[config.mk]
export PLATFORM = ihp-sg13g2
export DESIGN_NAME = regfile_dump
export DESIGN_NICKNAME = d
export VERILOG_FILES = /design/src/rtl/cpu_pkg.sv /design/src/rtl/regfile_dump.sv
export SDC_FILE = /design/constraint.sdc
export NUM_CORES = 1
export LEC_CHECK = 0
export BUFFER_PORTS_ARGS = -buffer_cell sg13g2_buf_4
export CELL_PAD_IN_SITES_DETAIL_PLACEMENT = 1
export CELL_PAD_IN_SITES_GLOBAL_PLACEMENT = 1
export CORE_ASPECT_RATIO = 1.4
export CORE_MARGIN = 24
export CORE_UTILIZATION = 43
export DETAILED_ROUTE_END_ITERATION = 10
export HOLD_SLACK_MARGIN = 0.1
export PLACE_DENSITY_LB_ADDON = 0.25
export SLEW_MARGIN = 15
export SYNTH_ARGS = -nofsm -noshare
export SYNTH_HDL_FRONTEND = slang
export SYNTH_SLANG_ARGS = --single-unit
[constraint.sdc]
create_clock -name clk -period 2.1 [get_ports clk]
set_input_delay 0.63 -clock clk [delete_from_list [all_inputs] [get_ports clk]]
set_output_delay 0.63 -clock clk [all_outputs]
set_load 0.02 [all_outputs]
[src/rtl/cpu_pkg.sv]
// Constants and types shared by the CPU register file, datapath and debug blocks.
package cpu_pkg;

  localparam int NUM_REGS   = 8;
  localparam int ADDR_WIDTH = 6;
  localparam int DATA_WIDTH = 32;

  typedef enum logic [2:0] {
    DUMP_IDLE,
    DUMP_DRAIN,
    DUMP_READ,
    DUMP_SEND,
    DUMP_FINISH
  } dump_state_t;

endpackage

[src/rtl/regfile_dump.sv]
// Debug register-file dumper: stalls the CPU, walks [first_addr, last_addr]
// through regfile read port 1 and streams each word out on a valid/ready link.
module regfile_dump #(
  parameter int NUM_REGS   = cpu_pkg::NUM_REGS,
  parameter int ADDR_WIDTH = cpu_pkg::ADDR_WIDTH,
  parameter int DATA_WIDTH = cpu_pkg::DATA_WIDTH
) (
  input  logic                  clk,
  input  logic                  reset,
  input  logic                  start,
  input  logic [ADDR_WIDTH-1:0] first_addr,
  input  logic [ADDR_WIDTH-1:0] last_addr,
  output logic [ADDR_WIDTH-1:0] rf_read_addr,
  input  logic [DATA_WIDTH-1:0] rf_read_data,
  output logic                  cpu_stall,
  output logic                  out_valid,
  input  logic                  out_ready,
  output logic [DATA_WIDTH-1:0] out_data,
  output logic [ADDR_WIDTH-1:0] out_index,
  output logic                  out_last,
  output logic                  busy,
  output logic                  done,
  output logic                  error
);
  import cpu_pkg::*;

  localparam logic [ADDR_WIDTH-1:0] REG_LIMIT = ADDR_WIDTH'(NUM_REGS);

  dump_state_t           state_reg;
  logic [ADDR_WIDTH-1:0] idx_reg;
  logic [ADDR_WIDTH-1:0] last_reg;
  logic                  range_bad;

  assign range_bad = (last_addr < first_addr) || (last_addr >= REG_LIMIT);

  // The read address is the walking index itself, so it comes straight from a register.
  assign rf_read_addr = idx_reg;

  always_ff @(posedge clk) begin
    if (reset) begin
      state_reg <= DUMP_IDLE;
      idx_reg   <= '0;
      last_reg  <= '0;
      out_valid <= 1'b0;
      out_data  <= '0;
      out_index <= '0;
      out_last  <= 1'b0;
      cpu_stall <= 1'b0;
      busy      <= 1'b0;
      done      <= 1'b0;
      error     <= 1'b0;
    end else begin
      done  <= 1'b0;
      error <= 1'b0;
      case (state_reg)
        DUMP_IDLE: begin
          if (start) begin
            last_reg  <= last_addr;
            cpu_stall <= 1'b1;
            busy      <= 1'b1;
            if (range_bad) begin
              state_reg <= DUMP_FINISH;
              done      <= 1'b1;
              error     <= 1'b1;
            end else begin
              idx_reg   <= first_addr;
              state_reg <= DUMP_DRAIN;
            end
          end
        end
        // One stalled cycle lets any in-flight CPU write land before the first read.
        DUMP_DRAIN: state_reg <= DUMP_READ;
        DUMP_READ: begin
          out_data  <= rf_read_data;
          out_index <= idx_reg;
          out_last  <= (idx_reg == last_reg);
          out_valid <= 1'b1;
          state_reg <= DUMP_SEND;
        end
        DUMP_SEND: begin
          if (out_valid && out_ready) begin
            out_valid <= 1'b0;
            if (idx_reg == last_reg) begin
              state_reg <= DUMP_FINISH;
              done      <= 1'b1;
            end else begin
              idx_reg   <= idx_reg + 1'b1;
              state_reg <= DUMP_READ;
            end
          end
        end
        DUMP_FINISH: begin
          state_reg <= DUMP_IDLE;
          cpu_stall <= 1'b0;
          busy      <= 1'b0;
        end
        default: state_reg <= DUMP_IDLE;
      endcase
    end
  end

endmodule

==> out/results.ini, run 1 <==
[run_status]
status = complete, but fails checks
violations = max-fanout violations

[placement]
gp_congestion = 0.543
portBuffers = 97
dpl.hpwl_um = 10700
dp_cells = 474

[timing]
relSlewSlack_pct = 80.8
worst_pin_slew_ns = 0.481
rsz0062_at_grt = false
setup_violations = 0
drv_fanout = 1
finClkSkew_ns = 0.00367
drv_slew = 0
final_hold_viol_count = 0
period_minus_slack_ns = 1.54
fmax_ghz = 0.648
tns_ns = 0
period_share_pct = 73.4
whs_ns = 0.300

[global_route]
track_usage_pct = 7.63
grt_pass1_wl_um = 20500
grt_pass1_vias = 2770
antenna_found_initial = 0
grt_max_degree = 17
overflow = 0

[clocking]
cts_max_level = 4
cts_setup_buffers = 0
cts_buffers = 17
clock_path_buffers = 2
clk_pin_slew_ns = 0.03
post_cts_resized = 0
cts_tree = built
clk_latency_ns = 0.34
clockRootBuffer = buf_4
cts_num_sinks = 58
cts_hold_buffers = 0

[flow_run]
maxCapViolCount = 0

[worst_setup_path]
arrival_ns = 1.76
ff2ff_path_depth = 6
slowest_stage = a221oi_1
startpoint_type = input port
crit_chain = buf_4 > nand2_1 > or2_1 > a221oi_1 > buf_1 > and2_1 > a21o_1
critPathMaxStageDelay_ns = 0.42
r2r_start = rf_read_addr[4]
crit_fanout = 8
criticalPathCategory = input port to register
crit_start = out_ready
crit_path_end_kind = register
cp.required_ns = 2.32

[detailed_routing]
drcViolationCount = 0
wl_um = 13300
metal2_length_um = 8030
wl_metal4_um = 236
routed.top_layer = Metal4
drt_pass1_iterations = 4
post_drt_wl_per_cell_um = 26.9
final_antenna_net_count = 0
drt_iter0_markers = 124
vias = 2622
vias_per_cell = 5.28
dr_wl_metal3_um = 5080

[die]
die_y_um = 178
rows = 33
fp.dieW_um = 141
fp.coreArea_um2 = 11600
dieArea_um2 = 25000
io_pins = 98
start_util_pct = 44.7
taps = 0

[logic_synthesis]
synth-seq-cells = 58
synth_seq_area_share_pct = 54.9
yosysUniqueCellTypes = 30
syn-mean-instance-area_um2 = 16.3
synth_cells = 317
synth_area_um2 = 5170
synth_warnings = 1

[min_path]
hold_class = register to register
hold-path-cell-count = 2
hp-start = out_data[7]

[power]
pwr-share-seq_pct = 58.9
p_leak_nw = 257
p_comb_share_pct = 5.7
swShare_pct = 15.8
p_sw_w = 0.000409
power_density_nw_per_um2 = 348
clock_power_share_pct = 35.4
ir_worst_vdd_v = 0.00273
p_int_w = 0.00217

[layout]
syn_to_final_growth_pct = 43.2
layout-drive-gt1-share_pct = 23.7
largest_reg_flops = 32
utilization_pct = 64.1
regMostFlops = out_data
fin_nets = 541
final_cells = 497
antenna_cells = 0

[synth_stat cells]
cell type / instances / share of area, %
a21o_1: 6 / 1.5
nor2b_1: 2 / 0.35
tiehi: 1 / 0.14
buf_8: 1 / 0.46
and2_1: 11 / 1.9
a221oi_1: 7 / 2.0
nand2_2: 1 / 0.21
a22oi_1: 2 / 0.42
nand4_1: 3 / 0.63
inv_1: 6 / 0.63
nand2b_1: 6 / 1.1
a21oi_1: 50 / 8.8
mux2_1: 6 / 2.1
dfrbpq_1: 58 / 55
xor2_1: 6 / 1.7
or2_1: 4 / 0.70
nor2_2: 1 / 0.21
nand3b_1: 2 / 0.49
nor3_1: 4 / 0.70
nor4_2: 1 / 0.42
nor2_1: 10 / 1.4
and4_1: 1 / 0.28
nand3_1: 4 / 0.70
buf_2: 3 / 0.53
o21ai_1: 8 / 1.4
buf_4: 2 / 0.56
and3_1: 1 / 0.25
nor4_1: 2 / 0.42
buf_1: 17 / 2.4
nand2_1: 91 / 13
[stage by stage]
step | total power, W | area, um2 | worst slack [ns]
6_report | 0.00258 | 7400 | 0.558
4_1_cts | 0.00259 | 7400 | 0.595
3_3_place_gp | 0.00168 | 6980 | 0.289
3_5_place_dp | 0.00168 | 6980 | 0.245
2_1_floorplan | 0.00160 | 5580 | 0.639
5_1_grt | 0.00266 | 7400 | 0.467
[worst max-delay path: cells and delay by family]
family | cells | cell delay (ns)
and+or+nand+nor | 3 | 0.33
buffers and inverters | 2 | 0.26
AOI/OAI and AO/OA | 2 | 0.53
[path summary, 6_finish.rpt]
| check | endpoint | slack [ns] |
|---|---|---|
| setup / recovery | rf_read_addr[2] | 0.56 |
| setup reg to reg | rf_read_addr[2] | 0.61 |
| hold / removal | out_data[7] | 0.30 |
| hold reg to reg | out_data[7] | 0.30 |
[layout by cell type, fill, tap and decap left out, types with 2 or more instances in the layout]
master and n:
a21o_1 6, a21oi_1 50, a221oi_1 7, a22oi_1 2, and2_1 11, buf_1 25
buf_4 98, buf_8 16, dfrbpq_1 58, inv_1 12, mux2_1 6, nand2_1 91
nand2b_1 6, nand3_1 4, nand3b_1 2, nand4_1 3, nor2_1 10, nor2b_1 2
nor3_1 4, nor4_1 2, o21ai_1 8, or2_1 4, tiehi 58, xor2_1 6
[kinds of logic (layout without fill, tap and decap cells)]
kind of cell	Yosys count	in the layout	synth area share, %
xor gates and xnor gates	6	6	1.68
and+or+nand+nor	144	144	22.5
buffers and inverters	29	152	4.56
muxes	6	6	2.11
other	1	58	0.140
DFF	58	58	54.9
AOI/OAI and AO/OA	73	73	14.0
[layout make-up]
class | instances | area, um2
fillers | 776 | 4150
flip-flops and latches | 58 | 2840
multi-input cells | 229 | 2090
repair buffers | 123 | 1600
tie cells | 58 | 421
clock buffers | 17 | 392
clock inverters | 6 | 32.7
inverters | 6 | 32.7
[power by group through the flow]
stage	logic [W]	clock network (W)	registers (W)
after floorplan	0.0000671	0	0.00154
after global placement	0.000141	0	0.00153
after detailed placement	0.000145	0	0.00153
after CTS	0.000146	0.000927	0.00152
after global routing	0.000163	0.000972	0.00152
final	0.000147	0.000913	0.00152
[layer usage]
layer,track usage [%],vias to the layer above
Metal5,0,-
Metal1,-,1408
Metal3,10.4,36
Metal4,0.0934,0
Metal2,21.4,1178
No activity file was read; power rests on OpenSTA's default activity.
==> run 2, diff against run 1 <==
--- a/config.mk
+++ b/config.mk
@@ -5,12 +5,13 @@
 export SDC_FILE = /design/constraint.sdc
 export NUM_CORES = 1
 export LEC_CHECK = 0
+export ABC_AREA = 1
 export BUFFER_PORTS_ARGS = -buffer_cell sg13g2_buf_4
 export CELL_PAD_IN_SITES_DETAIL_PLACEMENT = 1
 export CELL_PAD_IN_SITES_GLOBAL_PLACEMENT = 1
 export CORE_ASPECT_RATIO = 1.4
 export CORE_MARGIN = 24
-export CORE_UTILIZATION = 43
+export CORE_UTILIZATION = 36
 export DETAILED_ROUTE_END_ITERATION = 10
 export HOLD_SLACK_MARGIN = 0.1
 export PLACE_DENSITY_LB_ADDON = 0.25
==> constraint.sdc (replaced) <==
create_clock -name clk -period 1.4 [get_ports clk]
set_input_delay 0.42 -clock clk [delete_from_list [all_inputs] [get_ports clk]]
set_output_delay 0.42 -clock clk [all_outputs]
set_load 0.02 [all_outputs]
==> out/results.ini, run 2 <==
[die]
dieArea_um2 = 27800
start_util_pct = 37.1
fp.dieW_um = 148
taps = 0
die_y_um = 188
io_pins = 98
rows = 36
fp.coreArea_um2 = 13600

[power]
ir_worst_vdd_v = 0.00496
p_leak_nw = 384
finalPower_w = 0.00398
power_density_nw_per_um2 = 538

[detailed_routing]
vias = 2558
drcViolationCount = 0
vias_per_cell = 5.00
dr_wl_metal3_um = 4930
metal2_length_um = 7310
wl_metal4_um = 241
final_antenna_net_count = 0
drt_pass1_iterations = 4
wl_um = 12500
drt_iter0_markers = 114
post_drt_wl_per_cell_um = 24.4

[logic_synthesis]
yosysUniqueCellTypes = 27
synthDominantCellAreaShare_pct = 56.4
synth_seq_area_share_pct = 56.4
netlist_top_cells_area = dfrbpq_1, a21oi_1, o21ai_1
synth-seq-cells = 58
synth_warnings = 1
synth_commonest_cells = dfrbpq_1, a21oi_1, inv_1, o21ai_1, nand2_1
yosys_most_used_dff = dfrbpq_1
netlist.top_cell.by_area = dfrbpq_1
synth_area_um2 = 5040
synth_cells = 323
syn-mean-instance-area_um2 = 15.6
synth_most_common_cell = dfrbpq_1

[layout]
mostFrequentLayoutCell = buf_4
layout-drive-gt1-share_pct = 25.8
regMostFlops = out_data
fin_nets = 556
antenna_cells = 0
utilization_pct = 54.5
final_area_um2 = 7400
final_cell_mix = buf_4, inv_1, dfrbpq_1, tiehi, a21oi_1
syn_to_final_growth_pct = 46.8
largest_reg_flops = 32

[worst_setup_path]
crit_fanout = 7
startpoint_type = register
cp.required_ns = 1.61
arrival_ns = 1.47
criticalPathCategory = register to register
crit_path_end_kind = register

[global_route]
antenna_found_initial = 0
grt_max_degree = 17
grt_pass1_vias = 2770
grt_pass1_wl_um = 19200
overflow = 0
track_usage_pct = 6.47

[clocking]
cts_setup_buffers = 0
clk_pin_slew_ns = 0.03
cts_max_level = 4
cts_num_sinks = 58
clockRootBuffer = buf_4
cts_hold_buffers = 0
post_cts_resized = 0
clock_path_buffers = 2
clk_latency_ns = 0.33
cts_buffers = 17
cts_tree = built

[run_status]
violations = max-fanout violations
status = complete, but fails checks

[timing]
drv_fanout = 1
final_hold_viol_count = 0
worst_pin_slew_ns = 0.258
period_share_pct = 90.3
drv_slew = 0
worst_slack_ns = 0.136
finClkSkew_ns = 0.00567
relSlewSlack_pct = 89.7
rsz0062_at_grt = false
setup_violations = 0
fmax_ghz = 0.791
period_minus_slack_ns = 1.26

[placement]
postPlaceCellArea_um2 = 6980
portBuffers = 97
dp_worst_setup_slack_ns = -0.00130
gp_congestion = 0.553
dpl.hpwl_um = 10600

[flow_run]
maxCapViolCount = 0

[min_path]
hold_class = input port to register

==> run 2: changes by cell type after synthesis, sizes merged, moves of 7 or more <==
cell,previous run,this run
buf,23,16
nor2,11,22
nand2,92,32
inv,6,57
and2,11,1
o21ai,8,50
==> run 2: area by class of cell <==
cell class,count,area [um2]
timing repair buffer,125,1650
inverter,57,328
clock inverter,6,32.7
tie,58,421
clock buffer,17,392
sequential,58,2840
multi-input combinational,191,1730
fill,961,6190
==> run 2: report_power, final <==
group | switching (W) | internal [W] | total, W
logic | 0.000158 | 0.000153 | 0.000311
registers | 0.0000263 | 0.00229 | 0.00232
clock network | 0.000481 | 0.000872 | 0.00135
total | 0.000665 | 0.00332 | 0.00398
==> run 2: routing by layer <==
layer,up-vias,GRT usage (%),part of all wire [%]
Metal1,1408,-,-
Metal2,1126,17.6,59
Metal3,24,9.09,40
Metal4,0,0.145,1.9
Metal5,-,0,0
==> run 2: stage by stage <==
stage	cells	TNS, ns	hold slack, ns
floorplan	380	0	0.275
global placement	489	0	0.277
detailed placement	489	-0.00130	0.281
CTS	512	0	0.216
global route	512	0	0.192
finish	512	0	0.235
==> run 2: critical path: stages, from the launching register on <==
cell and delay (ns):
dfrbpq_1 0.27, nand3_1 0.28, inv_8 0.06, nand3_1 0.21, nand2_2 0.09, nor2b_2 0.08, nand2_1 0.05, nor2b_1 0.10
==> run 2: path summary, 6_finish.rpt <==
check | from | to | slack [ns] | cells after the start
setup / recovery | state_reg[1] | rf_read_addr[4] | 0.14 | 7
hold / removal | reset | state_reg[0] | 0.24 | 2
setup reg to reg | state_reg[1] | rf_read_addr[4] | 0.14 | 7
hold reg to reg | out_data[8] | out_data[8] | 0.28 | 2
==> run 2: cells by family (layout without fill, tap and decap cells) <==
| kind of cell | Yosys count | in the layout | synth area share, % |
|---|---|---|---|
| flops | 58 | 58 | 56.4 |
| compound gates | 107 | 107 | 19.4 |
| other cells | 1 | 58 | 0.144 |
| buf+inv | 73 | 205 | 9.18 |
| simple gates | 76 | 76 | 12.6 |
| xor+xnor | 8 | 8 | 2.30 |
==> run 3, diff against run 2 <==
--- a/config.mk
+++ b/config.mk
@@ -11,7 +11,7 @@
 export CELL_PAD_IN_SITES_GLOBAL_PLACEMENT = 1
 export CORE_ASPECT_RATIO = 1.4
 export CORE_MARGIN = 24
-export CORE_UTILIZATION = 36
+export CORE_UTILIZATION = 40
 export DETAILED_ROUTE_END_ITERATION = 10
 export HOLD_SLACK_MARGIN = 0.1
 export PLACE_DENSITY_LB_ADDON = 0.25
==> constraint.sdc (replaced) <==
create_clock -name clk -period 1.3 [get_ports clk]
set_input_delay 0.39 -clock clk [delete_from_list [all_inputs] [get_ports clk]]
set_output_delay 0.39 -clock clk [all_outputs]
set_load 0.02 [all_outputs]
==> out/results.ini, run 3 (same netlist as run 2, synthesis figures left out) <==
[power]
finalPower_w = 0.00431
p_leak_nw = 291
power_density_nw_per_um2 = 580
ir_worst_vdd_v = 0.00455

[min_path]
hold_class = input port to register
hp-start = reset
holdPathEnd = state_reg[0]
hold-path-cell-count = 2

[placement]
gp_congestion = 0.507
dp_cells = 494
dpl.hpwl_um = 10600
portBuffers = 97
postPlaceCellArea_um2 = 6990
dp_worst_setup_slack_ns = 0.00563

[layout]
antenna_cells = 0
fin_nets = 561
largest_reg_flops = 32
final_cells = 517
regMostFlops = out_data
mostFrequentLayoutCell = buf_4
syn_to_final_growth_pct = 47.1
layout-drive-gt1-share_pct = 25.9
final_area_um2 = 7420
final_cell_mix = buf_4, inv_1, tiehi

[clocking]
clock_path_buffers = 2
clockRootBuffer = buf_4
cts_setup_buffers = 0
clk_pin_slew_ns = 0.03
cts_tree = built
cts_buffers = 17
cts_max_level = 4
clk_latency_ns = 0.33
cts_num_sinks = 58

[worst_setup_path]
crit_fanout = 4
r2r_start = state_reg[0]
crit_path_end_kind = primary output
r2r_end = rf_read_addr[3]
ff2ff_path_depth = 8
criticalPathCategory = register to primary output
cp.required_ns = 0.91
r2r_setup_slack_ns = 0.13
arrival_ns = 0.83
startpoint_type = register

[timing]
finClkSkew_ns = 0.00525
period_minus_slack_ns = 1.22
fmax_ghz = 0.820
rsz0062_at_grt = false
tns_ns = 0
final_hold_viol_count = 0
period_share_pct = 93.8
setup_violations = 0
relSlewSlack_pct = 91.0
worst_pin_slew_ns = 0.225
worst_slack_ns = 0.0812
drv_slew = 0
drv_fanout = 1

[die]
taps = 0
fp.coreArea_um2 = 12200
io_pins = 98
fp.dieW_um = 143
die_y_um = 181
dieArea_um2 = 25800
rows = 34
start_util_pct = 41.5

[detailed_routing]
final_antenna_net_count = 0
post_drt_wl_per_cell_um = 24.6
routed.top_layer = Metal4
vias_per_cell = 5.04
wl_metal4_um = 176
dr_wl_metal3_um = 4840
drt_iter0_markers = 121
wl_um = 12700
drcViolationCount = 0
metal2_length_um = 7690
drt_pass1_iterations = 4
vias = 2606

[run_status]
status = complete, but fails checks
violations = max-fanout violations

[global_route]
overflow = 0
grt_pass1_vias = 2793
grt_max_degree = 17
track_usage_pct = 7.04
grt_pass1_wl_um = 19600
antenna_found_initial = 0

[flow_run]
maxCapViolCount = 0

-- run 3: changes by cell type in the layout (fill, tap and decap cells not counted), sizes merged --
cell,before,now
buf,142,147
-- run 3: worst max path at each step --
stage / from / end / slack [ns] / cells past startpoint
global route: state_reg[0] / rf_read_addr[5] / 0.001 / 8
detailed placement: last_addr[3] / rf_read_addr[4] / 0.006 / 10
CTS: rf_read_addr[2] / rf_read_addr[2] / 0.05 / 2
finish: rf_read_addr[2] / rf_read_addr[2] / 0.08 / 2
floorplan: last_addr[5] / rf_read_addr[3] / 0.17 / 9
global placement: last_addr[3] / rf_read_addr[4] / 0.05 / 10
-- run 3: stage by stage --
stage               hold WS [ns]  util, %
floorplan                  0.275        -
global placement           0.278     57.5
detailed placement         0.281     57.5
CTS                        0.199     61.0
global route               0.175     61.0
finish                     0.211     61.0
-- run 3: critical path, cell delays in order (launching register included) --
cell and delay, ns:
dfrbpq_1 0.24, buf_1 0.14, buf_4 0.12
-- run 3: power by group --
part | total, W | internal [W] | switching [W]
registers | 0.00250 | 0.00247 | 0.0000256
clock network | 0.00147 | 0.000939 | 0.000533
logic | 0.000339 | 0.000163 | 0.000176
total | 0.00431 | 0.00357 | 0.000734
-- run 3: final cells by class --
type                    count  area (um2)
tie cells                  58         421
fillers                   855        4730
clock inverters             6        32.7
flip-flops and latches     58        2840
multi-input cells         191        1730
clock buffers              17         392
repair buffers            130        1670
inverters                  57         328
-- run 3: what timing repair did --
action / in CTS / in global routing
gates resized for setup: 0 / 4
hold buffers: 0 / 0
endpoints found under the setup margin: 0 / 11
-- run 3: routing by layer --
metal,vias to the layer above,global-route usage [%]
Metal4,0,0
Metal2,1154,19.6
Metal1,1419,-
Metal3,33,9.55
Metal5,-,0
